The PDK used here is ASAP7 with modified .lib files: the timing, capacitance and power values were changed, while the .lef, .gds and wire RC files are unchanged. All results below are for the modified .lib, and differ from what the original PDK gives.

File: src/rtl/lcv_mul_acc_arb_pkg.sv
// Shared constants and result-buffer entry type for the shared multiply-accumulate arbiter.
package lcv_mul_acc_arb_pkg;

    localparam int MAC_A_W      = 16;
    localparam int MAC_ACC_W    = 33;
    localparam int MAC_LAT      = 1;
    // Widest id tag supported (NUM_REQ up to 16); narrower ids are zero-extended.
    localparam int RSP_ID_MAX_W = 4;

    typedef struct packed {
        logic [RSP_ID_MAX_W-1:0] id;
        logic [MAC_ACC_W-1:0]    data;
    } rsp_entry_t;

endpackage

File: src/rtl/lcv_mac33.sv
// Registered signed datapath: acc = a*b + c + d + e, wrapped to 33 bits, one cycle latency.
module lcv_mac33
    import lcv_mul_acc_arb_pkg::*;
(
    input  logic                        clk,
    input  logic                        rst,
    input  logic signed [MAC_A_W-1:0]   a_i,
    input  logic signed [MAC_A_W-1:0]   b_i,
    input  logic signed [MAC_ACC_W-1:0] c_i,
    input  logic signed [MAC_ACC_W-1:0] d_i,
    input  logic signed [MAC_ACC_W-1:0] e_i,
    output logic signed [MAC_ACC_W-1:0] acc_o
);

    localparam int PROD_W = 2 * MAC_A_W;

    logic signed [PROD_W-1:0]    prod;
    logic signed [MAC_ACC_W-1:0] acc_d;
    logic signed [MAC_ACC_W-1:0] acc_q;

    assign prod  = PROD_W'(a_i) * PROD_W'(b_i);
    assign acc_d = $signed({prod[PROD_W-1], prod}) + c_i + d_i + e_i;

    always_ff @(posedge clk) begin
        if (rst) begin
            acc_q <= '0;
        end else begin
            acc_q <= acc_d;
        end
    end

    assign acc_o = acc_q;

endmodule

File: src/rtl/lcv_rr_arbiter.sv
// Round-robin arbiter: first requester at or after the priority pointer wins; pointer moves past it on advance.
module lcv_rr_arbiter #(
    parameter int NUM_REQ = 4,
    parameter int ID_W    = $clog2(NUM_REQ)
) (
    input  logic               clk,
    input  logic               rst,
    input  logic [NUM_REQ-1:0] req_i,
    input  logic               en_i,
    input  logic               adv_i,
    output logic [NUM_REQ-1:0] grant_o,
    output logic [ID_W-1:0]    grant_idx_o
);

    logic [ID_W-1:0] ptr_q;
    logic [ID_W-1:0] ptr_d;
    logic [ID_W:0]   cand;
    logic            found;

    always_comb begin
        grant_o     = '0;
        grant_idx_o = '0;
        found       = 1'b0;
        cand        = '0;
        for (int k = 0; k < NUM_REQ; k++) begin
            cand = {1'b0, ptr_q} + (ID_W+1)'(k);
            if (cand >= (ID_W+1)'(NUM_REQ)) begin
                cand = cand - (ID_W+1)'(NUM_REQ);
            end
            if (!found && req_i[cand[ID_W-1:0]]) begin
                found       = 1'b1;
                grant_idx_o = cand[ID_W-1:0];
            end
        end
        if (en_i && found) begin
            grant_o[grant_idx_o] = 1'b1;
        end
    end

    always_comb begin
        ptr_d = ptr_q;
        if (adv_i) begin
            if (grant_idx_o == ID_W'(NUM_REQ - 1)) begin
                ptr_d = '0;
            end else begin
                ptr_d = grant_idx_o + 1'b1;
            end
        end
    end

    always_ff @(posedge clk) begin
        if (rst) begin
            ptr_q <= '0;
        end else begin
            ptr_q <= ptr_d;
        end
    end

endmodule

File: src/rtl/lcv_mul_acc_arbiter.sv
// Shares one registered MAC among NUM_REQ requesters; results return in accept order through
// a 2-entry buffer, and issue is credit-gated because the MAC itself cannot stall.
module lcv_mul_acc_arbiter
    import lcv_mul_acc_arb_pkg::*;
#(
    parameter int NUM_REQ   = 4,
    parameter int ID_W      = $clog2(NUM_REQ),
    parameter int BUF_DEPTH = 2
) (
    input  logic                   clk,
    input  logic                   rst,
    input  logic [NUM_REQ-1:0]     req_valid,
    output logic [NUM_REQ-1:0]     req_ready,
    input  logic [NUM_REQ*16-1:0]  req_a,
    input  logic [NUM_REQ*16-1:0]  req_b,
    input  logic [NUM_REQ*33-1:0]  req_c,
    input  logic [NUM_REQ*33-1:0]  req_d,
    input  logic [NUM_REQ*33-1:0]  req_e,
    output logic                   rsp_valid,
    input  logic                   rsp_ready,
    output logic [ID_W-1:0]        rsp_id,
    output logic [32:0]            rsp_data,
    output logic                   busy
);

    logic signed [MAC_A_W-1:0]   a_arr [NUM_REQ];
    logic signed [MAC_A_W-1:0]   b_arr [NUM_REQ];
    logic signed [MAC_ACC_W-1:0] c_arr [NUM_REQ];
    logic signed [MAC_ACC_W-1:0] d_arr [NUM_REQ];
    logic signed [MAC_ACC_W-1:0] e_arr [NUM_REQ];

    for (genvar gi = 0; gi < NUM_REQ; gi++) begin : g_unpack
        assign a_arr[gi] = req_a[MAC_A_W*gi +: MAC_A_W];
        assign b_arr[gi] = req_b[MAC_A_W*gi +: MAC_A_W];
        assign c_arr[gi] = req_c[MAC_ACC_W*gi +: MAC_ACC_W];
        assign d_arr[gi] = req_d[MAC_ACC_W*gi +: MAC_ACC_W];
        assign e_arr[gi] = req_e[MAC_ACC_W*gi +: MAC_ACC_W];
    end

    logic [NUM_REQ-1:0]          grant;
    logic [ID_W-1:0]             grant_idx;
    logic                        accept;
    logic                        can_issue;
    logic                        pop;
    logic                        push;
    logic signed [MAC_ACC_W-1:0] mac_acc;

    logic                        pend_valid_q, pend_valid_d;
    logic [ID_W-1:0]             pend_id_q, pend_id_d;
    logic [1:0]                  occ_q, occ_d;
    logic                        head_q, head_d;
    logic                        tail_q, tail_d;
    rsp_entry_t                  buf_q [BUF_DEPTH];
    rsp_entry_t                  head_entry;
    rsp_entry_t                  push_entry;

    // Reserve a slot for every op that will land: buffered + in the MAC + this one, less any pop now.
    assign can_issue = ({1'b0, occ_q} + 3'(pend_valid_q) + 3'd1) <= (3'(BUF_DEPTH) + 3'(pop));

    lcv_rr_arbiter #(
        .NUM_REQ (NUM_REQ),
        .ID_W    (ID_W)
    ) u_arb (
        .clk         (clk),
        .rst         (rst),
        .req_i       (req_valid),
        .en_i        (can_issue & ~rst),
        .adv_i       (accept),
        .grant_o     (grant),
        .grant_idx_o (grant_idx)
    );

    assign req_ready = grant;
    assign accept    = |grant;

    lcv_mac33 u_mac (
        .clk   (clk),
        .rst   (rst),
        .a_i   (a_arr[grant_idx]),
        .b_i   (b_arr[grant_idx]),
        .c_i   (c_arr[grant_idx]),
        .d_i   (d_arr[grant_idx]),
        .e_i   (e_arr[grant_idx]),
        .acc_o (mac_acc)
    );

    assign head_entry = buf_q[head_q];
    assign rsp_valid  = (occ_q != 2'd0) && !rst;
    assign rsp_id     = rsp_valid ? ID_W'(head_entry.id) : '0;
    assign rsp_data   = rsp_valid ? head_entry.data : '0;
    assign busy       = (pend_valid_q || (occ_q != 2'd0)) && !rst;
    assign pop        = rsp_valid && rsp_ready;
    assign push       = pend_valid_q;

    always_comb begin
        pend_valid_d    = accept;
        pend_id_d       = grant_idx;
        occ_d           = occ_q + 2'(push) - 2'(pop);
        head_d          = pop  ? ~head_q : head_q;
        tail_d          = push ? ~tail_q : tail_q;
        push_entry.id   = RSP_ID_MAX_W'(pend_id_q);
        push_entry.data = mac_acc;
    end

    always_ff @(posedge clk) begin
        if (rst) begin
            pend_valid_q <= 1'b0;
            pend_id_q    <= '0;
            occ_q        <= '0;
            head_q       <= 1'b0;
            tail_q       <= 1'b0;
            for (int i = 0; i < BUF_DEPTH; i++) begin
                buf_q[i] <= '0;
            end
        end else begin
            pend_valid_q <= pend_valid_d;
            pend_id_q    <= pend_id_d;
            occ_q        <= occ_d;
            head_q       <= head_d;
            tail_q       <= tail_d;
            if (push) begin
                buf_q[tail_q] <= push_entry;
            end
        end
    end

endmodule

File: config.mk
export PLATFORM = asap7
export DESIGN_NAME = lcv_mul_acc_arbiter
export DESIGN_NICKNAME = d
export VERILOG_FILES = /design/src/rtl/lcv_mul_acc_arb_pkg.sv /design/src/rtl/lcv_mac33.sv /design/src/rtl/lcv_rr_arbiter.sv /design/src/rtl/lcv_mul_acc_arbiter.sv
export SDC_FILE = /design/constraint.sdc
export NUM_CORES = 1
export LEC_CHECK = 0
export BUFFER_PORTS_ARGS = -buffer_cell BUFx3_ASAP7_75t_R
export CORE_MARGIN = 1.2
export CORE_UTILIZATION = 40
export CORNER = WC
export CTS_CLUSTER_DIAMETER = 30
export CTS_CLUSTER_SIZE = 40
export DETAILED_ROUTE_END_ITERATION = 10
export SYNTH_ARGS = -nofsm -noshare
export SYNTH_HDL_FRONTEND = slang
export SYNTH_HIERARCHICAL = 1
export SYNTH_MINIMUM_KEEP_SIZE = 0
export SYNTH_SLANG_ARGS = --single-unit
export WC_NLDM_LIB_FILES = /design/modified/asap7sc7p5t_AO_RVT_SS_nldm_211120.lib /design/modified/asap7sc7p5t_INVBUF_RVT_SS_nldm_220122.lib /design/modified/asap7sc7p5t_OA_RVT_SS_nldm_211120.lib /design/modified/asap7sc7p5t_SIMPLE_RVT_SS_nldm_211120.lib /design/modified/asap7sc7p5t_SEQ_RVT_SS_nldm_220123.lib
File: constraint.sdc
# times in ps, capacitances in fF
create_clock -name clk -period 2040 [get_ports clk]
set_input_delay 204 -clock clk [delete_from_list [all_inputs] [get_ports clk]]
set_output_delay 204 -clock clk [all_outputs]
set_load 1 [all_outputs]
File: asap7_excerpts/config.mk
# From asap7/config.mk (excerpt)
# A value set with ?= is a default, which the design's own settings replace.
export DONT_USE_CELLS          = *x1p*_ASAP7* *xp*_ASAP7*
export DONT_USE_CELLS          += SDF* ICG*
export MIN_ROUTING_LAYER       ?= M2
export MIN_CLK_ROUTING_LAYER   ?= M4
export MAX_ROUTING_LAYER       ?= M7
File: asap7_excerpts/tech.lef
# From asap7/lef/asap7_tech_1x_201209.lef (excerpt)
LAYER M2
  TYPE ROUTING ;
  DIRECTION HORIZONTAL ;
  WIDTH 0.018 ;
  PITCH 0.045 0.036 ;
END M2
LAYER M3
  TYPE ROUTING ;
  DIRECTION VERTICAL ;
  PITCH 0.036 ;
  WIDTH 0.018 ;
END M3
LAYER M4
  TYPE ROUTING ;
  DIRECTION HORIZONTAL ;
  PITCH 0.048 ;
  WIDTH 0.024 ;
END M4
LAYER M5
  TYPE ROUTING ;
  DIRECTION VERTICAL ;
  PITCH 0.048 ;
  WIDTH 0.024 ;
END M5
LAYER M6
  TYPE ROUTING ;
  DIRECTION HORIZONTAL ;
  PITCH 0.064 ;
  WIDTH 0.032 ;
END M6
LAYER M7
  TYPE ROUTING ;
  DIRECTION VERTICAL ;
  PITCH 0.064 ;
  WIDTH 0.032 ;
  TYPE ROUTING ;
  DIRECTION VERTICAL ;
END M7
# From asap7/lef/asap7sc7p5t_28_R_1x_220121a.lef (excerpt)
SITE asap7sc7p5t
  CLASS CORE ;
  SIZE 0.054 BY 0.270 ;
END asap7sc7p5t
File: asap7_excerpts/setRC.tcl
# From asap7/setRC.tcl (excerpt)
# kohm/um and fF/um, for estimates until the routed wires are extracted.
set_layer_rc -layer M2 -resistance 4.62311E-02 -capacitance 1.84542E-01
set_layer_rc -layer M3 -resistance 3.63251E-02 -capacitance 1.53955E-01
set_layer_rc -layer M4 -resistance 2.03083E-02 -capacitance 1.89434E-01
set_layer_rc -layer M5 -resistance 1.93005E-02 -capacitance 1.71593E-01
set_layer_rc -layer M6 -resistance 1.18619E-02 -capacitance 1.76146E-01
set_layer_rc -layer M7 -resistance 1.25311E-02 -capacitance 1.47030E-01
set_wire_rc -signal -resistance 3.23151E-02 -capacitance 1.73323E-01
set_wire_rc -clock -resistance 5.13971E-02 -capacitance 1.44549E-01
File: asap7_excerpts/modified/cells.lib
/* modified .lib: these are not the original PDK's values */
/* An excerpt, not the whole library; the values are the modified ones that the flow read. Cells:
   for some kinds of gate, the type with the most total area after synthesis of the first run. Some
   cells of the worst setup path after layout of the first run are included. Delay tables are given
   for some arcs of that path, cut to the rows and columns near its slews and loads. Of an arc's
   conditions, only those that set its delay on the path are kept. The other tables are samples, cut
   to their first index points. All files have the units and conditions of the first. Other cells,
   attributes and tables are omitted. */
/* /design/modified/asap7sc7p5t_AO_RVT_SS_nldm_211120.lib (modified) */
library (asap7sc7p5t_AO_RVT_SS_nldm_211120) {
  delay_model : table_lookup;
  capacitive_load_unit (1,ff);
  leakage_power_unit : "1pW";
  time_unit : "1ps";
  voltage_unit : "1V";
  nom_voltage : 0.63;
  lu_table_template (delay_template_7x7_x1) {
    variable_1 : input_net_transition;
    variable_2 : total_output_net_capacitance;
  }
  cell (AO21x1_ASAP7_75t_R) {
    area : 0.08748;
    leakage_power () {
      value : 749.918;
    }
    pin (Y) {
      direction : output;
      function : "(A1 * A2) + (B)";
      timing () {
        related_pin : "A1";
        timing_sense : positive_unate;
        timing_type : combinational;
        cell_rise (delay_template_7x7_x1) {
          index_1 ("5, 10, 20");
          index_2 ("0.72, 1.44, 2.88");
          values ( \
            "23.3039, 28.2628, 37.399", \
            "24.4964, 29.4583, 38.5932", \
            "26.8029, 31.7324, 40.8703" \
          );
        }
      }
    }
    pin (A1) {
      direction : input;
      capacitance : 0.365299;
    }
    pin (A2) {
      direction : input;
      capacitance : 0.375059;
    }
    pin (B) {
      direction : input;
      capacitance : 0.37569;
    }
  }
}
/* /design/modified/asap7sc7p5t_INVBUF_RVT_SS_nldm_220122.lib (modified) */
library (asap7sc7p5t_INVBUF_RVT_SS_nldm_211120) {
  lu_table_template (delay_template_7x7_x1) {
    variable_1 : input_net_transition;
    variable_2 : total_output_net_capacitance;
  }
  cell (BUFx2_ASAP7_75t_R) {
    area : 0.0729;
    leakage_power () {
      value : 1659.59;
    }
    pin (Y) {
      direction : output;
      function : "A";
    }
    pin (A) {
      direction : input;
      capacitance : 0.41533;
    }
  }
  cell (BUFx6f_ASAP7_75t_R) {
    area : 0.1458;
    pin (Y) {
      direction : output;
      function : "A";
      timing () {
        related_pin : "A";
        timing_sense : positive_unate;
        timing_type : combinational;
        cell_rise (delay_template_7x7_x1) {
          index_1 ("40, 80");
          index_2 ("23.04, 46.08");
          values ( \
            "65.3624, 94.5733", \
            "76.6226, 105.894" \
          );
        }
      }
    }
    pin (A) {
      direction : input;
      capacitance : 0.917777;
    }
  }
  cell (INVx1_ASAP7_75t_R) {
    area : 0.04374;
    leakage_power () {
      value : 332.364;
    }
    pin (Y) {
      direction : output;
      function : "!A";
      timing () {
        related_pin : "A";
        timing_sense : negative_unate;
        timing_type : combinational;
        cell_fall (delay_template_7x7_x1) {
          index_1 ("10, 20");
          index_2 ("0.72, 1.44, 2.88");
          values ( \
            "12.0462, 16.17, 24.6137", \
            "15.9856, 20.7158, 29.1104" \
          );
        }
      }
    }
    pin (A) {
      direction : input;
      capacitance : 0.526677;
    }
  }
}
/* /design/modified/asap7sc7p5t_OA_RVT_SS_nldm_211120.lib (modified) */
library (asap7sc7p5t_OA_RVT_SS_nldm_211120) {
  lu_table_template (delay_template_7x7_x1) {
    variable_1 : input_net_transition;
    variable_2 : total_output_net_capacitance;
  }
  power_lut_template (power_template_7x7_x1) {
    variable_1 : input_transition_time;
    variable_2 : total_output_net_capacitance;
  }
  cell (OA211x2_ASAP7_75t_R) {
    area : 0.11664;
    leakage_power () {
      value : 1885.56;
    }
    pin (Y) {
      direction : output;
      function : "(A1 * B * C) + (A2 * B * C)";
      timing () {
        related_pin : "A1";
        timing_sense : positive_unate;
        timing_type : combinational;
        cell_rise (delay_template_7x7_x1) {
          index_1 ("40, 80, 160");
          index_2 ("1.44, 2.88");
          values ( \
            "52.9064, 59.9459", \
            "64.765, 71.9272", \
            "80.9754, 88.3411" \
          );
        }
      }
      internal_power () {
        related_pin : "C";
        when : "(!A1 * A2 * B)";
        rise_power (power_template_7x7_x1) {
          index_1 ("5, 10, 20");
          index_2 ("1.44, 2.88");
          values ( \
            "0.0951746, 0.0976688", \
            "0.0947272, 0.0972286", \
            "0.0939391, 0.0966392" \
          );
        }
      }
    }
    pin (A1) {
      direction : input;
      capacitance : 0.434417;
    }
    pin (A2) {
      direction : input;
      capacitance : 0.462147;
    }
    pin (B) {
      direction : input;
      capacitance : 0.350344;
    }
    pin (C) {
      direction : input;
      capacitance : 0.36015;
    }
  }
}
/* /design/modified/asap7sc7p5t_SIMPLE_RVT_SS_nldm_211120.lib (modified) */
library (asap7sc7p5t_SIMPLE_RVT_SS_nldm_211120) {
  lu_table_template (delay_template_7x7_x1) {
    variable_1 : input_net_transition;
    variable_2 : total_output_net_capacitance;
  }
  power_lut_template (power_template_7x7_x1) {
    variable_1 : input_transition_time;
    variable_2 : total_output_net_capacitance;
  }
  cell (AND2x2_ASAP7_75t_R) {
    area : 0.08748;
    leakage_power () {
      value : 1038.89;
    }
    pin (Y) {
      direction : output;
      function : "(A * B)";
    }
    pin (A) {
      direction : input;
      capacitance : 0.416171;
    }
    pin (B) {
      direction : input;
      capacitance : 0.456061;
    }
  }
  cell (AND3x1_ASAP7_75t_R) {
    area : 0.08748;
    pin (Y) {
      direction : output;
      function : "(A * B * C)";
      timing () {
        related_pin : "B";
        timing_sense : positive_unate;
        timing_type : combinational;
        cell_rise (delay_template_7x7_x1) {
          index_1 ("5, 10, 20");
          index_2 ("1.44, 2.88");
          values ( \
            "33.2338, 41.8501", \
            "34.2977, 42.904", \
            "36.3183, 44.9324" \
          );
        }
      }
    }
    pin (A) {
      direction : input;
      capacitance : 0.510261;
    }
    pin (B) {
      direction : input;
      capacitance : 0.475354;
    }
    pin (C) {
      direction : input;
      capacitance : 0.474619;
    }
  }
  cell (FAx1_ASAP7_75t_R) {
    area : 0.20412;
    leakage_power () {
      value : 1293.33;
    }
    pin (CON) {
      direction : output;
      function : "(!A * !B) + (!A * !CI) + (!B * !CI)";
      internal_power () {
        related_pin : "CI";
        when : "(!A * B)";
        rise_power (power_template_7x7_x1) {
          index_1 ("5, 10");
          index_2 ("0.72, 1.44, 2.88");
          values ( \
            "0.10826, 0.108646, 0.109153", \
            "0.1076, 0.108266, 0.108901" \
          );
        }
      }
    }
    pin (SN) {
      direction : output;
      function : "(A * B * !CI) + (A * !B * CI) + (!A * B * CI) + (!A * !B * !CI)";
      timing () {
        related_pin : "A";
        timing_sense : positive_unate;
        timing_type : combinational;
        when : "(!B * CI)";
        cell_rise (delay_template_7x7_x1) {
          index_1 ("10, 20, 40");
          index_2 ("1.44, 2.88");
          values ( \
            "66.8973, 103.342", \
            "69.6489, 106.114", \
            "74.3449, 111.059" \
          );
        }
      }
    }
    pin (A) {
      direction : input;
      capacitance : 1.21062;
    }
    pin (B) {
      direction : input;
      capacitance : 1.32463;
    }
    pin (CI) {
      direction : input;
      capacitance : 1.00519;
    }
  }
  cell (NAND2x1_ASAP7_75t_R) {
    area : 0.08748;
    leakage_power () {
      value : 520.149;
    }
    pin (Y) {
      direction : output;
      function : "(!A) + (!B)";
      timing () {
        related_pin : "A";
        timing_sense : negative_unate;
        timing_type : combinational;
        cell_fall (delay_template_7x7_x1) {
          index_1 ("80, 160");
          index_2 ("0.72, 1.44");
          values ( \
            "31.9562, 39.3819", \
            "39.5512, 50.1934" \
          );
        }
      }
      internal_power () {
        related_pin : "B";
        rise_power (power_template_7x7_x1) {
          index_1 ("5, 10");
          index_2 ("0.72, 1.44");
          values ( \
            "0.109932, 0.113371", \
            "0.105417, 0.109723" \
          );
        }
      }
    }
    pin (A) {
      direction : input;
      capacitance : 0.610433;
    }
    pin (B) {
      direction : input;
      capacitance : 0.610133;
    }
  }
  cell (NOR2x2_ASAP7_75t_R) {
    area : 0.1458;
    leakage_power () {
      value : 1406.63;
    }
    pin (Y) {
      direction : output;
      function : "(!A * !B)";
      timing () {
        related_pin : "A";
        timing_sense : negative_unate;
        timing_type : combinational;
        cell_rise (delay_template_7x7_x1) {
          index_1 ("20, 40, 80");
          index_2 ("11.52, 23.04");
          values ( \
            "79.9758, 138.032", \
            "88.1297, 146.054", \
            "104.336, 162.519" \
          );
        }
      }
    }
    pin (A) {
      direction : input;
      capacitance : 1.3395;
    }
    pin (B) {
      direction : input;
      capacitance : 1.42614;
    }
  }
  cell (OR3x1_ASAP7_75t_R) {
    area : 0.08748;
    leakage_power () {
      value : 997.444;
    }
    pin (Y) {
      direction : output;
      function : "(A) + (B) + (C)";
      timing () {
        related_pin : "A";
        timing_sense : positive_unate;
        timing_type : combinational;
        cell_rise (delay_template_7x7_x1) {
          index_1 ("5, 10, 20");
          index_2 ("0.72, 1.44");
          values ( \
            "26.3736, 33.0549", \
            "28.7645, 35.4788", \
            "33.5327, 40.2113" \
          );
        }
      }
    }
    pin (A) {
      direction : input;
      capacitance : 0.362458;
    }
    pin (B) {
      direction : input;
      capacitance : 0.337196;
    }
    pin (C) {
      direction : input;
      capacitance : 0.33754;
    }
  }
  cell (XNOR2x2_ASAP7_75t_R) {
    area : 0.16038;
    leakage_power () {
      value : 2919.16;
    }
    pin (Y) {
      direction : output;
      function : "(A * B) + (!A * !B)";
      timing () {
        related_pin : "B";
        timing_sense : negative_unate;
        timing_type : combinational;
        when : "!A";
        cell_fall (delay_template_7x7_x1) {
          index_1 ("80, 160");
          index_2 ("1.44, 2.88, 5.76");
          values ( \
            "75.3114, 81.3879, 91.2346", \
            "88.0529, 94.1331, 103.943" \
          );
        }
      }
    }
    pin (A) {
      direction : input;
      capacitance : 0.61349;
    }
    pin (B) {
      direction : input;
      capacitance : 0.583978;
    }
  }
}
/* /design/modified/asap7sc7p5t_SEQ_RVT_SS_nldm_220123.lib (modified) */
library (asap7sc7p5t_SEQ_RVT_SS_nldm_220123) {
  lu_table_template (delay_template_7x7) {
    variable_1 : input_net_transition;
    variable_2 : total_output_net_capacitance;
  }
  cell (DFFHQNx1_ASAP7_75t_R) {
    area : 0.2916;
    leakage_power () {
      value : 2487.11;
    }
    pin (QN) {
      direction : output;
      function : "IQN";
      timing () {
        related_pin : "CLK";
        timing_sense : non_unate;
        timing_type : rising_edge;
        cell_rise (delay_template_7x7) {
          index_1 ("5, 10, 20");
          index_2 ("2.88, 5.76");
          values ( \
            "113.089, 139.901", \
            "115.385, 142.192", \
            "120.047, 146.864" \
          );
        }
      }
    }
    pin (CLK) {
      direction : input;
      capacitance : 0.299247;
    }
    pin (D) {
      direction : input;
      capacitance : 0.351566;
    }
    ff (IQN,IQNN) {
      clocked_on : "CLK";
      next_state : "!D";
    }
  }
}
(results with the modified .lib)
# Word level (Yosys, flattened, before mapping)
# Memory sizes are Yosys's and may differ from the RTL's. A register that Yosys moved wholly into a read port is not among the register bits.
# Index checks and enable logic that the tools add are counted.
[classes]
n_addsub = 16
mux = 51
n_reduce_logical = 16
mul = 1
order_cmp = 12
n_bitwise = 5
n_eq_ne = 1
[ops]
columns = ["operator", "n"]
rows = [
  ["$mux W33", 7],
  ["$bmux W33 S2", 3],
  ["$add A33 B33 Y33", 2],
  ["$bmux W16 S2", 2],
  ["$mux W16", 4],
  ["$mux W35", 1],
  ["$reduce_or A35 Y1", 1],
  ["$add A32 B33 Y33", 1],
  ["$mul A16 B16 Y32", 1],
  ["$mux W2", 10],
  ["$mux W1", 18],
  ["$lt A2 B3 Y1 const B", 5],
  ["$ge A3 B3 Y1 const B", 4],
  ["$bmux W1 S2", 4],
  ["$logic_and A1 B1 Y1", 8],
  ["$sub A2 B1 Y2 const B", 4],
  ["$add A2 B2 Y3 const B", 2],
  ["$logic_not A1 Y1", 4],
  ["$mux W4", 1],
  ["$reduce_or A4 Y1", 1],
  ["$add A2 B1 Y3", 1],
  ["$add A2 B1 Y3 const A", 1],
  ["$add A2 B1 Y3 const B", 1],
  ["$add A3 B1 Y3 const B", 1],
  ["other kinds (13)", 15],
]
[word_totals]
in_bits = 531
register_bits = 42
memories = 1
elab_cells = 110
ram_bits = 70
out_inout_bits = 41
[mem_list]
columns = ["memory", "words", "width", "rd", "rd_clocked_by_memory_dff", "write_ports", "line", "text"]
rows = [
  ["buf_q", 2, 35, 1, 1, 2, "lcv_mul_acc_arbiter.sv:53", "rsp_entry_t buf_q [BUF_DEPTH];"],
]

# Longest topological paths before layout
# Gate-level depths: netlist of the first run.
[logic_depth]
depth_word = 22
ltp_mapped = 34
depth_no_buf = 30

# Hierarchy
# The synthesis of the first run kept the hierarchy.
[modules_own_cells]
columns = ["mod", "cells_each", "area_per_inst_um2", "seq_area_each_um2", "n_inst"]
rows = [
  ["lcv_mac33", 1700, 189.307, 9.623, 1],
  ["lcv_mul_acc_arbiter", 1503, 153.294, 22.745, 1],
  ["lcv_rr_arbiter", 37, 3.893, 0.583, 1],
]

# Worst setup path before layout of the first run
# Ideal clock, no wire load.
[synth_timing]
path_type = "in2reg"
start = "input req_valid[1]"
end = "register u_mac.acc_q[30] (netlist: u_mac/acc_o[30])"
path_stages = 34
path_buffers = 5
required_ps = 2005.2
arrival_time_ps = 1848.4
setup_time_ps = 34.8
setup_slack_ps = 156.8
path_cell_list = "INVx1 > OA211x2 > OA21x2 > BUFx4f > BUFx4f > BUFx3 > BUFx2 > OA211x2 > NOR2x2 > BUFx2 > XNOR2x2 > XNOR2x2 > NAND2x1 > INVx1 > AO21x1 > AO32x1 > NAND2x1 > INVx1 > FAx1 > INVx1 > FAx1 > INVx1 > FAx1 > INVx1 > FAx1 > XNOR2x2 > XOR2x2 > AND2x2 > AND3x1 > NAND2x1 > OA211x2 > OA21x2 > XNOR2x2 > AND2x2"
[synth_between]
elab_chain_cells = 20
word_cells_on_any_way = 41
cone_classes = "add/sub (3); mul (1); mux (30); bitwise (1); reduce/logical (6)"
[synth_lines]
columns = ["item", "line", "text"]
rows = [
  ["start: declaration", "lcv_mul_acc_arbiter.sv:12", "input logic [NUM_REQ-1:0] req_valid,"],
  ["$bmux W1 S2", "lcv_rr_arbiter.sv:30", "if (!found && req_i[cand[ID_W-1:0]]) begin"],
  ["$mux W1 (not written as such)", "lcv_rr_arbiter.sv:30", ""],
  ["$mux W1", "lcv_rr_arbiter.sv:30", ""],
  ["$logic_not A1 Y1", "lcv_rr_arbiter.sv:30", ""],
  ["$logic_and A1 B1 Y1", "lcv_rr_arbiter.sv:30", ""],
  ["$mux W1", "lcv_rr_arbiter.sv:30", ""],
  ["$logic_not A1 Y1", "lcv_rr_arbiter.sv:30", ""],
  ["$logic_and A1 B1 Y1", "lcv_rr_arbiter.sv:30", ""],
  ["[... 4 more ...]", "n/a", ""],
  ["named net grant_idx[1]", "lcv_mul_acc_arbiter.sv:41", "logic [ID_W-1:0] grant_idx;"],
  ["$not A2 Y3 (not written as such) *", "n/a", ""],
  ["$bmux W16 S2 (on tied branches)", "lcv_mul_acc_arbiter.sv:79, lcv_mul_acc_arbiter.sv:80", ""],
  ["$mux W16 (on tied branches) (2 in series)", "lcv_mul_acc_arbiter.sv:79, lcv_mul_acc_arbiter.sv:80", ""],
  ["$mul A16 B16 Y32", "lcv_mac33.sv:21", "assign prod = PROD_W'(a_i) * PROD_W'(b_i);"],
  ["$add A32 B33 Y33", "lcv_mac33.sv:22", "assign acc_d = $signed({prod[PROD_W-1], prod}) + c_i + d_i + e_i;"],
  ["$add A33 B33 Y33", "lcv_mac33.sv:22", ""],
  ["$add A33 B33 Y33 *", "lcv_mac33.sv:22", ""],
  ["end signal: assignment", "lcv_mac33.sv:26", "acc_q <= '0;"],
  ["end signal: assignment", "lcv_mac33.sv:28", "acc_q <= acc_d;"],
  ["end: declaration", "lcv_mac33.sv:19", "logic signed [MAC_ACC_W-1:0] acc_q;"],
]
# Mark *: on every way through the listed nets, which the timed path passes. The rest lies on a longest branch. The select of a mux whose other input is x is not followed.
# A chain may end at the register's enable or synchronous reset.

# Worst setup path in the final report of the first run
[layout_timing]
start = "register u_arb.ptr_q[1]"
end = "register u_mac.acc_q[30] (netlist: u_mac/acc_o[30])"
[layout_between]
elab_chain_cells = 22
word_cells_on_any_way = 56
cone_classes = "add/sub (10); mul (1); order compare (4); mux (34); bitwise (1); reduce/logical (6)"
[layout_lines]
columns = ["item", "line", "text"]
rows = [
  ["start: declaration", "lcv_rr_arbiter.sv:15", "logic [ID_W-1:0] ptr_q;"],
  ["start signal: assignment", "lcv_rr_arbiter.sv:55", "ptr_q <= ptr_d;"],
  ["parallel branches: the longest is 13 deep, another holds $add A2 B1 Y3", "n/a", ""],
  ["$mux W2 *", "lcv_rr_arbiter.sv:30", ""],
  ["named net grant_idx[1]", "lcv_mul_acc_arbiter.sv:41", ""],
  ["$not A2 Y3 (not written as such) *", "n/a", ""],
  ["$bmux W16 S2 (on tied branches)", "lcv_mul_acc_arbiter.sv:79, lcv_mul_acc_arbiter.sv:80", ""],
  ["$mux W16 (on tied branches) (2 in series)", "lcv_mul_acc_arbiter.sv:79, lcv_mul_acc_arbiter.sv:80", ""],
  ["$mul A16 B16 Y32", "lcv_mac33.sv:21", ""],
  ["$add A32 B33 Y33", "lcv_mac33.sv:22", ""],
  ["$add A33 B33 Y33", "lcv_mac33.sv:22", ""],
  ["$add A33 B33 Y33 *", "lcv_mac33.sv:22", ""],
]
# Mark *: on every way through the listed nets, which the timed path passes. The select of a mux whose other input is x is not followed.

# Use of the excerpt's cells after synthesis of the first run
[synth_cells_by_type]
columns = ["cell", "n", "total_area_um2"]
rows = [
  ["FAx1", 340, 69.401],
  ["OA211x2", 381, 44.440],
  ["NAND2x1", 435, 38.054],
  ["INVx1", 789, 34.511],
  ["DFFHQNx1", 113, 32.951],
  ["AND2x2", 252, 22.045],
  ["NOR2x2", 131, 19.100],
  ["BUFx2", 239, 17.423],
  ["XNOR2x2", 106, 17.000],
  ["BUFx6f", 38, 5.540],
  ["OR3x1", 46, 4.024],
  ["AO21x1", 45, 3.937],
  ["AND3x1", 25, 2.187],
  ["types not in the excerpt (31)", 300, 35.881],
  ["all cells", 3240, 346.494],
]

# Slew, load and delay along the final worst setup path of the first run
# Extracted parasitics: loads include the wires, and delays are computed at the effective capacitance, not at the whole load.
[layout_path_start]
path_type = "reg2reg"
launch_clock_arrival_ps = 122.8
[layout_arcs]
columns = ["cell", "pins", "edges", "wire_delay_in_ps", "input_slew_ps", "fanout", "load_cap_fF", "arc_delay_ps"]
rows = [
  ["DFFHQNx1", "CLK to QN", "rise to rise", 0.0, 18.5, 7, 4.45, 133.6],
  ["OA211x2", "A1 to Y", "rise to rise", 0.6, 104.9, 1, 0.61, 65.6],
  ["OA21x2", "A1 to Y", "rise to rise", 0.0, 21.0, 5, 8.22, 62.1],
  ["BUFx6f", "A to Y", "rise to rise", 5.8, 79.1, 50, 31.58, 80.1],
  ["BUFx3", "A to Y", "rise to rise", 15.1, 114.3, 28, 17.12, 97.3],
  ["NAND2x1", "A to Y", "rise to fall", 3.6, 109.9, 1, 0.51, 32.3],
  ["OA211x2", "B to Y", "fall to fall", 0.0, 30.1, 1, 1.48, 66.8],
  ["NOR2x2", "A to Y", "fall to rise", 0.1, 30.1, 24, 16.62, 106.7],
  ["AND3x1", "A to Y", "rise to rise", 8.3, 208.2, 1, 0.58, 57.7],
  ["INVx1", "A to Y", "rise to fall", 0.0, 19.5, 1, 0.47, 14.2],
  ["OA211x2", "B to Y", "fall to fall", 0.0, 12.4, 1, 0.69, 56.6],
  ["XOR2x2", "B to Y", "fall to rise", 0.1, 24.2, 8, 10.11, 90.8],
  ["[... 5 more ...]", "n/a", "n/a", "n/a", "n/a", "n/a", "n/a", "n/a"],
  ["FAx1", "B to SN", "rise to fall", 0.0, 36.9, 1, 1.01, 68.7],
  ["INVx1", "A to Y", "fall to rise", 0.1, 50.6, 1, 1.27, 33.0],
  ["FAx1", "A to SN", "rise to rise", 0.1, 38.5, 3, 2.36, 97.0],
  ["XNOR2x2", "B to Y", "rise to fall", 0.3, 116.3, 2, 1.16, 79.9],
  ["XOR2x2", "B to Y", "fall to rise", 0.1, 21.0, 4, 2.28, 62.1],
  ["AND2x2", "B to Y", "rise to rise", 0.3, 28.2, 3, 1.86, 31.1],
  ["AND3x1", "B to Y", "rise to rise", 0.2, 18.2, 4, 2.50, 42.2],
  ["NAND2x1", "B to Y", "rise to fall", 0.1, 37.9, 1, 0.51, 21.7],
  ["OA211x2", "A2 to Y", "fall to fall", 0.0, 22.6, 1, 0.57, 54.0],
  ["OA21x2", "B to Y", "fall to fall", 0.0, 21.6, 1, 0.66, 31.1],
  ["XNOR2x2", "B to Y", "fall to rise", 0.1, 15.3, 1, 0.51, 45.8],
  ["AND2x2", "B to Y", "rise to rise", 0.0, 14.5, 1, 0.42, 22.7],
]
[layout_path_end]
arrival_time_ps = 1932.2
required_ps = 2136.3
setup_slack_ps = 204.1

(results with the modified .lib)
==> results.ini, run 1 <==
[sta]
fmax_ghz = 0.545
fin_skew_ps = 10.1
finalSetupTns_ps = 0
period_minus_slack_ps = 1836
slew_headroom = 0.177
fin_crit_sh = 0.900
final-hold-violation-count = 0
setup_viol = 0
slew_viol_final = 0
rsz0062_at_grt = false
worstMarginPinSlew_ps = 263

[worst_setup_path]
worstSetupStartpointType = register
r2r-end = u_mac/acc_o[30]
crit_path_end_kind = register
reg2reg_depth = 28
slowest_delay_ps = 134
crit_type = register to register
arrival_ps = 1932
cp_max_fo = 50
worst_path_max_delay_cell = DFFHQNx1
rrSetupSlack_ps = 204
crit_top_cell = INVx1
regToRegStartpoint = u_arb/ptr_q[1]
crit_required_ps = 2136

[placed_design]
place_area_sq_um = 382
place.gp.congestion = 0.638
port-buffer-count = 571
hpwl_um = 8770

[layout]
drive_gt1_frac = 0.465
final_util = 0.454
diodes = 0
syn_to_final_growth_pct = 12.3
nets = 4438
fin_area_sq_um = 389
fillers = 4829

[min_path]
worstHoldPathCells = 2
hp-start = head_q
holdCritPathClass = register to register

[logic_synthesis]
yosysWarnings = 34
ys_seq_elements = 113
avgSynthCellArea_sq_um = 0.107
yosys.area.top_type_share = 0.200
yosysUniqueCellTypes = 44
syn_inst = 3240
yosysTopAreaCell = FAx1
synth_area_leaders = FAx1 20%, OA211x2 13%, NAND2x1 11%, INVx1 10%, DFFHQNx1 9.5%
ys_seq_area_frac = 0.0951
syn_area_sq_um = 346
synth_nets = 4111
yosys-top-cells-count = 789 x INVx1, 435 x NAND2x1, 381 x OA211x2
ys.flop_type = DFFHQNx1
yosysMostFrequentCell = INVx1
async_flop_share = 0

[die]
io_pins = 572
die_y_um = 31.8
placementRows = 108
die_w_um = 31.8
start_util = 0.404
core_area_sq_um = 857
die_area_sq_um = 1010

[routing]
wirelength_um = 9990
vias = 26500
drtPass1Iterations = 4
drc_errors = 0
drt_iter0_drc = 676
viasPerCell = 6.88
ant_nets = 0
wl_per_cell_um = 2.59

[clock_tree]
cts_root_buffer = BUFx8
cts_sinks = 113
cts_tree = built
cts_hold_buf = 0
clk_pin_slew_worst_paths_ps = 19
postCtsSetupBuffers = 0
clockBufferDepth = 2
h-tree-depth = 4
ctsResizeCount = 0
cts_buffers = 17
clkLatencyLatePin_ps = 124

[global_route]
grt_pass1_wl_um = 14600
track_usage = 0.117
grt_pass1_vias = 24700
gr-total-overflow = 0
grt_max_degree = 81

[run_status]
status = completed

[flow_run]
cap_violations = 0

worst max-delay path by stage:
stage                        start         endpoint  depth (start not counted)
floorplan             req_valid[1]  u_mac/acc_o[30]                         34
CTS                 u_arb/ptr_q[1]  u_mac/acc_o[30]                         28
global route        u_arb/ptr_q[1]  u_mac/acc_o[30]                         28
global placement      req_valid[1]  u_mac/acc_o[30]                         30
detailed placement    req_valid[1]  u_mac/acc_o[30]                         30
finish              u_arb/ptr_q[1]  u_mac/acc_o[30]                         28
kinds of logic after synthesis:
| group | after synthesis | share of synthesized area |
|---|---|---|
| simple gates | 1001 | 0.277 |
| xor+xnor | 158 | 0.0732 |
| fa+ha+maj | 370 | 0.212 |
| compound gates | 496 | 0.165 |
| flops | 113 | 0.0951 |
| buf+inv | 1102 | 0.178 |
placed cells by master (no fill, tap or decap), types with 3 or more instances in the layout:
cell type    n
INVx3        5
OA21x2      16
AO221x1      3
NAND2x1    435
NOR2x2     131
OA211x2    381
OR3x1       46
DFFHQNx1   112
AOI21x1     23
FAx1       340
AO32x1       3
BUFx3      606
XOR2x2      51
AO21x1      45
NOR3x1       4
OAI21x1      9
INVx1      788
AND3x1      25
BUFx16f     16
AO22x1       3
AOI221x1     3
BUFx6f      11
INVx2       11
XNOR2x2    106
OR2x2       34
OR4x1        7
AND2x2     252
NOR2x1      55
MAJx2       30
AND4x1       5
flip-flops by register name, summed over array words and instances, names as in the netlist, named ones only:
signal        flops
buf_q            70
head_q            1
occ_q             2
pend_id_q         2
pend_valid_q      1
tail_q            1
u_arb/ptr_q       2
u_mac/acc_o      33
metal layers:
| layer | wire [um] | GRT usage |
|---|---|---|
| M5 | 838 | 0.0512 |
| M4 | 1150 | 0.0464 |
| M7 | 2 | 0 |
| M2 | 3530 | 0.262 |
| M3 | 4460 | 0.219 |
| M6 | 0 | 0 |
layout make-up:
| cell class | count | area (sq um) | share of cell area |
|---|---|---|---|
| Multi-Input combinational cell | 2025 | 252 | 0.647 |
| Timing Repair Buffer | 616 | 54.5 | 0.140 |
| Inverter | 794 | 34.9 | 0.0896 |
| Sequential cell | 113 | 33.0 | 0.0847 |
| Tap cell | 271 | 7.90 | 0.0203 |
| Clock buffer | 21 | 6.40 | 0.0164 |
| Clock inverter | 11 | 0.685 | 0.00176 |
metrics by stage:
stage / hold slack (ps) / cells / setup slack, ps
2_1_floorplan: 108 / 3240 / 157
3_3_place_gp: 112 / 3819 / 133
3_5_place_dp: 112 / 3819 / 118
4_1_cts: 113 / 3851 / 222
5_1_grt: 118 / 3851 / 133
6_report: 111 / 3851 / 204
critical path: cells and delay by family, from the launching register on:
family	cells	cell delay [ps]
AOI/OAI and AO/OA	6	336
xor gates and xnor gates	4	279
adders and majority gates	4	353
buffers and inverters	7	356
DFF	1	134
and+or+nand+nor	7	314
Power of run 1 is left out: the tool's default activity adds up to more than one toggle a clock period on the data nets, which glitch-free logic cannot reach.
==> run 2: changes to the inputs <==
--- a/config.mk
+++ b/config.mk
@@ -6,7 +6,7 @@
 export NUM_CORES = 1
 export LEC_CHECK = 0
 export BUFFER_PORTS_ARGS = -buffer_cell BUFx3_ASAP7_75t_R
-export CORE_MARGIN = 1.2
+export CORE_MARGIN = 1
 export CORE_UTILIZATION = 40
 export CORNER = WC
 export CTS_CLUSTER_DIAMETER = 30
(results with the modified .lib)
==> run 2 against run 1 <==
Setup slack better by 9.5 ps. Non-clock buffer count rose by 2. Die area down 2.5%. Clock skew up 0.29 ps. Routed wire length decreased by 2.1%. Register-to-register slack better by 9.5 ps. Via count increased by 0.38%. Sequential cell count unchanged. Cell area hardly changed. Sequential share of layout area about the same. Fmax rose by 0.52%. Critical endpoint is now u_mac/acc_o[29].
==> results.ini, run 2 (synthesis gave the netlist of run 1 again) <==
[run_status]
status = completed

[worst_setup_path]
critPathLaunch = u_arb/ptr_q[1]
crit_path_end_kind = register
arrival_ps = 1921
crit_required_ps = 2134
worstSetupStartpointType = register
worst_path_max_delay_cell = DFFHQNx1
crit_top_cell = FAx1
slowest_delay_ps = 133
regToRegStartpoint = u_arb/ptr_q[1]
rrSetupSlack_ps = 214
cp_max_fo = 48
crit_type = register to register

[placed_design]
port-buffer-count = 571
post-place-ws_ps = 120
place_area_sq_um = 382
place.gp.congestion = 0.625
hpwl_um = 8570

[die]
die_area_sq_um = 988
io_pins = 572
placementRows = 108
die_w_um = 31.4
die_y_um = 31.4
core_area_sq_um = 857
start_util = 0.404

[layout]
syn_to_final_growth_pct = 12.4
nets = 4440
regMostFlops = buf_q
largest_reg_flops = 70
final_common_cell = INVx1
layout_common_cells = 788 x INVx1, 607 x BUFx3, 435 x NAND2x1
final_util = 0.455
diodes = 0
drive_gt1_frac = 0.465
fin_area_sq_um = 390

[clock_tree]
cts_root_buffer = BUFx8
cts_sinks = 113
clk_pin_slew_worst_paths_ps = 19
postCtsSetupBuffers = 0
cts_buffers = 17
clockBufferDepth = 2
cts_hold_buf = 0
h-tree-depth = 4
ctsResizeCount = 0
clkLatencyLatePin_ps = 122
cts_tree = built

[sta]
slew_headroom = 0.172
rsz0062_at_grt = false
period_minus_slack_ps = 1826
layout_setup_ws_ps = 214
final-hold-violation-count = 0
fin_skew_ps = 10.4
fin_crit_sh = 0.895
slew_viol_final = 0
fmax_ghz = 0.548
worstMarginPinSlew_ps = 265
finalSetupTns_ps = 0
setup_viol = 0

[global_route]
grt_pass1_wl_um = 14500
grt_pass1_vias = 24300
grt_max_degree = 91
gr-usage-m2 = 0.267
track_usage = 0.118
busiest_layer = M2
grtUsagem4 = 0.0470
gr-usage-m3 = 0.214
gr-total-overflow = 0

[routing]
vias = 26600
viasPerCell = 6.90
drtPass1Iterations = 4
ant_nets = 0
wirelength_um = 9780
drc_errors = 0
wl_per_cell_um = 2.54
drt_iter0_drc = 864

[flow_run]
cap_violations = 0

[min_path]
holdCritPathClass = register to register
hp-start = head_q

-- run 2: worst paths after layout --
path / to / cells after the start
worst max-delay path: u_mac/acc_o[29] / 27
worst min-delay path: head_q / 2
worst max register to register: u_mac/acc_o[29] / 27
worst min register to register: head_q / 2
-- run 2: metal layers --
metal	up-vias	wire length [um]
M1	9667	-
M2	14500	3460
M3	1897	4310
M4	479	1230
M5	14	791
M6	2	1
M7	-	1
-- run 2: worst max-delay path: cells and delay by family (launching register included) --
family | cells | cell delay, ps
buf+inv | 5 | 257
xor+xnor | 3 | 185
compound gates | 8 | 364
simple gates | 5 | 234
flops | 1 | 133
fa+ha+maj | 6 | 583
-- run 2: area by class of cell --
cell class                      count  area (sq um)
Timing Repair Buffer              618          54.7
Inverter                          794          34.9
Fill cell                        4813           467
Multi-Input combinational cell   2025           252
Tap cell                          271          7.90
Sequential cell                   113          33.0
Clock inverter                      9         0.642
Clock buffer                       23          6.46
-- run 2: through the flow --
| stage | hold slack, ps | cells |
|---|---|---|
| floorplan | 108 | 3240 |
| global placement | 114 | 3821 |
| detailed placement | 112 | 3821 |
| CTS | 115 | 3853 |
| global route | 122 | 3853 |
| finish | 115 | 3853 |
Power of run 2 is left out for the same reason.
==> run 3: changes to the inputs <==
--- a/config.mk
+++ b/config.mk
@@ -12,6 +12,7 @@
 export CTS_CLUSTER_DIAMETER = 30
 export CTS_CLUSTER_SIZE = 40
 export DETAILED_ROUTE_END_ITERATION = 10
+export RECOVER_POWER = 50
 export SYNTH_ARGS = -nofsm -noshare
 export SYNTH_HDL_FRONTEND = slang
 export SYNTH_HIERARCHICAL = 1
(results with the modified .lib)
==> run 3 against run 2 <==
The run now ends with max-slew violations unresolved. Register-to-register slack worse by 13 ps. Utilization hardly changed. Routed wire length hardly changed. First-iteration DRC count is 3.2% lower. Die area stayed put. Setup slack worse by 13 ps. Clock-buffer cell count stayed put. Cell area hardly changed. Fmax is 0.70% lower.
==> results.ini, run 3 (synthesis gave the netlist of run 1 again) <==
[run_status]
status = complete, but fails checks
failed_checks = max-slew violations

[layout]
final_common_cell = INVx1
drive_gt1_frac = 0.465
largest_reg_flops = 70
fillers = 4813
nets = 4440
layout_common_cells = 789 x INVx1, 600 x BUFx3, 435 x NAND2x1
regMostFlops = buf_q
diodes = 0
syn_to_final_growth_pct = 12.4
multi_input_area_sq_um = 252
seqCellArea_sq_um = 33.0

[die]
core_area_sq_um = 857
die_area_sq_um = 988
die_w_um = 31.4
io_pins = 572
start_util = 0.404
die_y_um = 31.4
placementRows = 108

[clock_tree]
h-tree-depth = 4
cts_sinks = 113
postCtsSetupBuffers = 0
cts_tree = built
clockBufferDepth = 2
cts_root_buffer = BUFx8
ctsResizeCount = 0
clkLatencyLatePin_ps = 122
cts_hold_buf = 0
cts_buffers = 17
clk_pin_slew_worst_paths_ps = 19

[worst_setup_path]
cp_num_buf_inv = 5
critPathLaunch = u_arb/ptr_q[1]
reg2reg_depth = 27
slowest_delay_ps = 133
arrival_ps = 1934
cp_max_fo = 48
worstSetupStartpointType = register
crit_type = register to register
rrSetupSlack_ps = 201
r2r-end = u_mac/acc_o[29]
worst_path_max_delay_cell = DFFHQNx1
regToRegStartpoint = u_arb/ptr_q[1]
crit_top_cell = FAx1
crit_required_ps = 2134
crit_family = adder cells
crit_path_end_kind = register

[routing]
ant_nets = 0
drtPass1Iterations = 4
viasPerCell = 6.89
wl_m2_um = 3460
vias = 26600
top_layer = M7
wirelength_um = 9790
wl_m3_um = 4310
dr_wl_m4_um = 1230
wl_per_cell_um = 2.54
drt_iter0_drc = 836
drc_errors = 0

[sta]
finalSetupTns_ps = 0
rsz0062_at_grt = false
slew_headroom = -0.170
setup_viol = 0
fin_skew_ps = 10.3
slew_viol_final = 112
final-hold-violation-count = 0
period_minus_slack_ps = 1839
worstMarginPinSlew_ps = 374
fin_crit_sh = 0.902
fmax_ghz = 0.544

[placed_design]
hpwl_um = 8570
place.gp.congestion = 0.625
port-buffer-count = 571

[global_route]
gr-total-overflow = 0
grt_pass1_vias = 24300
grt_pass1_wl_um = 14500
grt_max_degree = 91
track_usage = 0.118

[min_path]
hp-start = head_q
worstHoldPathCells = 2
min_to = head_q
holdCritPathClass = register to register

[flow_run]
cap_violations = 0

-- run 3: cell count changes in the layout (fill, tap and decap cells not counted) --
cell,previous run,this run
BUFx2,1,8
BUFx3,607,600
INVx1,788,789
INVx2,6,5
NOR2x1,55,56
NOR2x2,131,130
-- run 3: per-stage QoR --
| step | utilization | hold WS [ps] | cell area, sq um | instances | setup WS (ps) |
|---|---|---|---|---|---|
| 2_1_floorplan | - | 108 | 346 | 3240 | 157 |
| 3_3_place_gp | 0.446 | 114 | 382 | 3821 | 125 |
| 3_5_place_dp | 0.446 | 112 | 382 | 3821 | 120 |
| 4_1_cts | 0.455 | 115 | 390 | 3853 | 226 |
| 5_1_grt | 0.455 | 122 | 389 | 3853 | 141 |
| 6_report | 0.455 | 115 | 389 | 3853 | 201 |
-- run 3: layout make-up --
type,instances,area share
multi-input cells,2025,0.647
well taps,271,0.0203
clock buffers,23,0.0166
clock inverters,9,0.00165
repair buffers,618,0.140
inverters,794,0.0896
flip-flops and latches,113,0.0847
-- run 3: worst max-delay path by stage --
stage / cells after the start / slack [ps] / to
finish: 27 / 201 / u_mac/acc_o[29]
global route: 27 / 141 / u_mac/acc_o[25]
CTS: 27 / 226 / u_mac/acc_o[29]
detailed placement: 29 / 120 / u_mac/acc_o[29]
global placement: 28 / 125 / u_mac/acc_o[26]
floorplan: 34 / 157 / u_mac/acc_o[30]
-- run 3: worst reg2reg max path: cells and delay by family (launching register included) --
kind / cells / stage delay, ps
buffers and inverters: 5 / 276
and+or+nand+nor: 5 / 254
AOI/OAI and AO/OA: 8 / 365
xor gates and xnor gates: 3 / 186
DFF: 1 / 133
adders and majority gates: 6 / 599
-- run 3: metal layers --
layer | track usage | up-vias
M5 | 0.0560 | 10
M7 | 0 | -
M1 | - | 9666
M2 | 0.267 | 14500
M3 | 0.214 | 1899
M4 | 0.0470 | 481
M6 | 0 | 2
Power of run 3 is left out for the same reason.
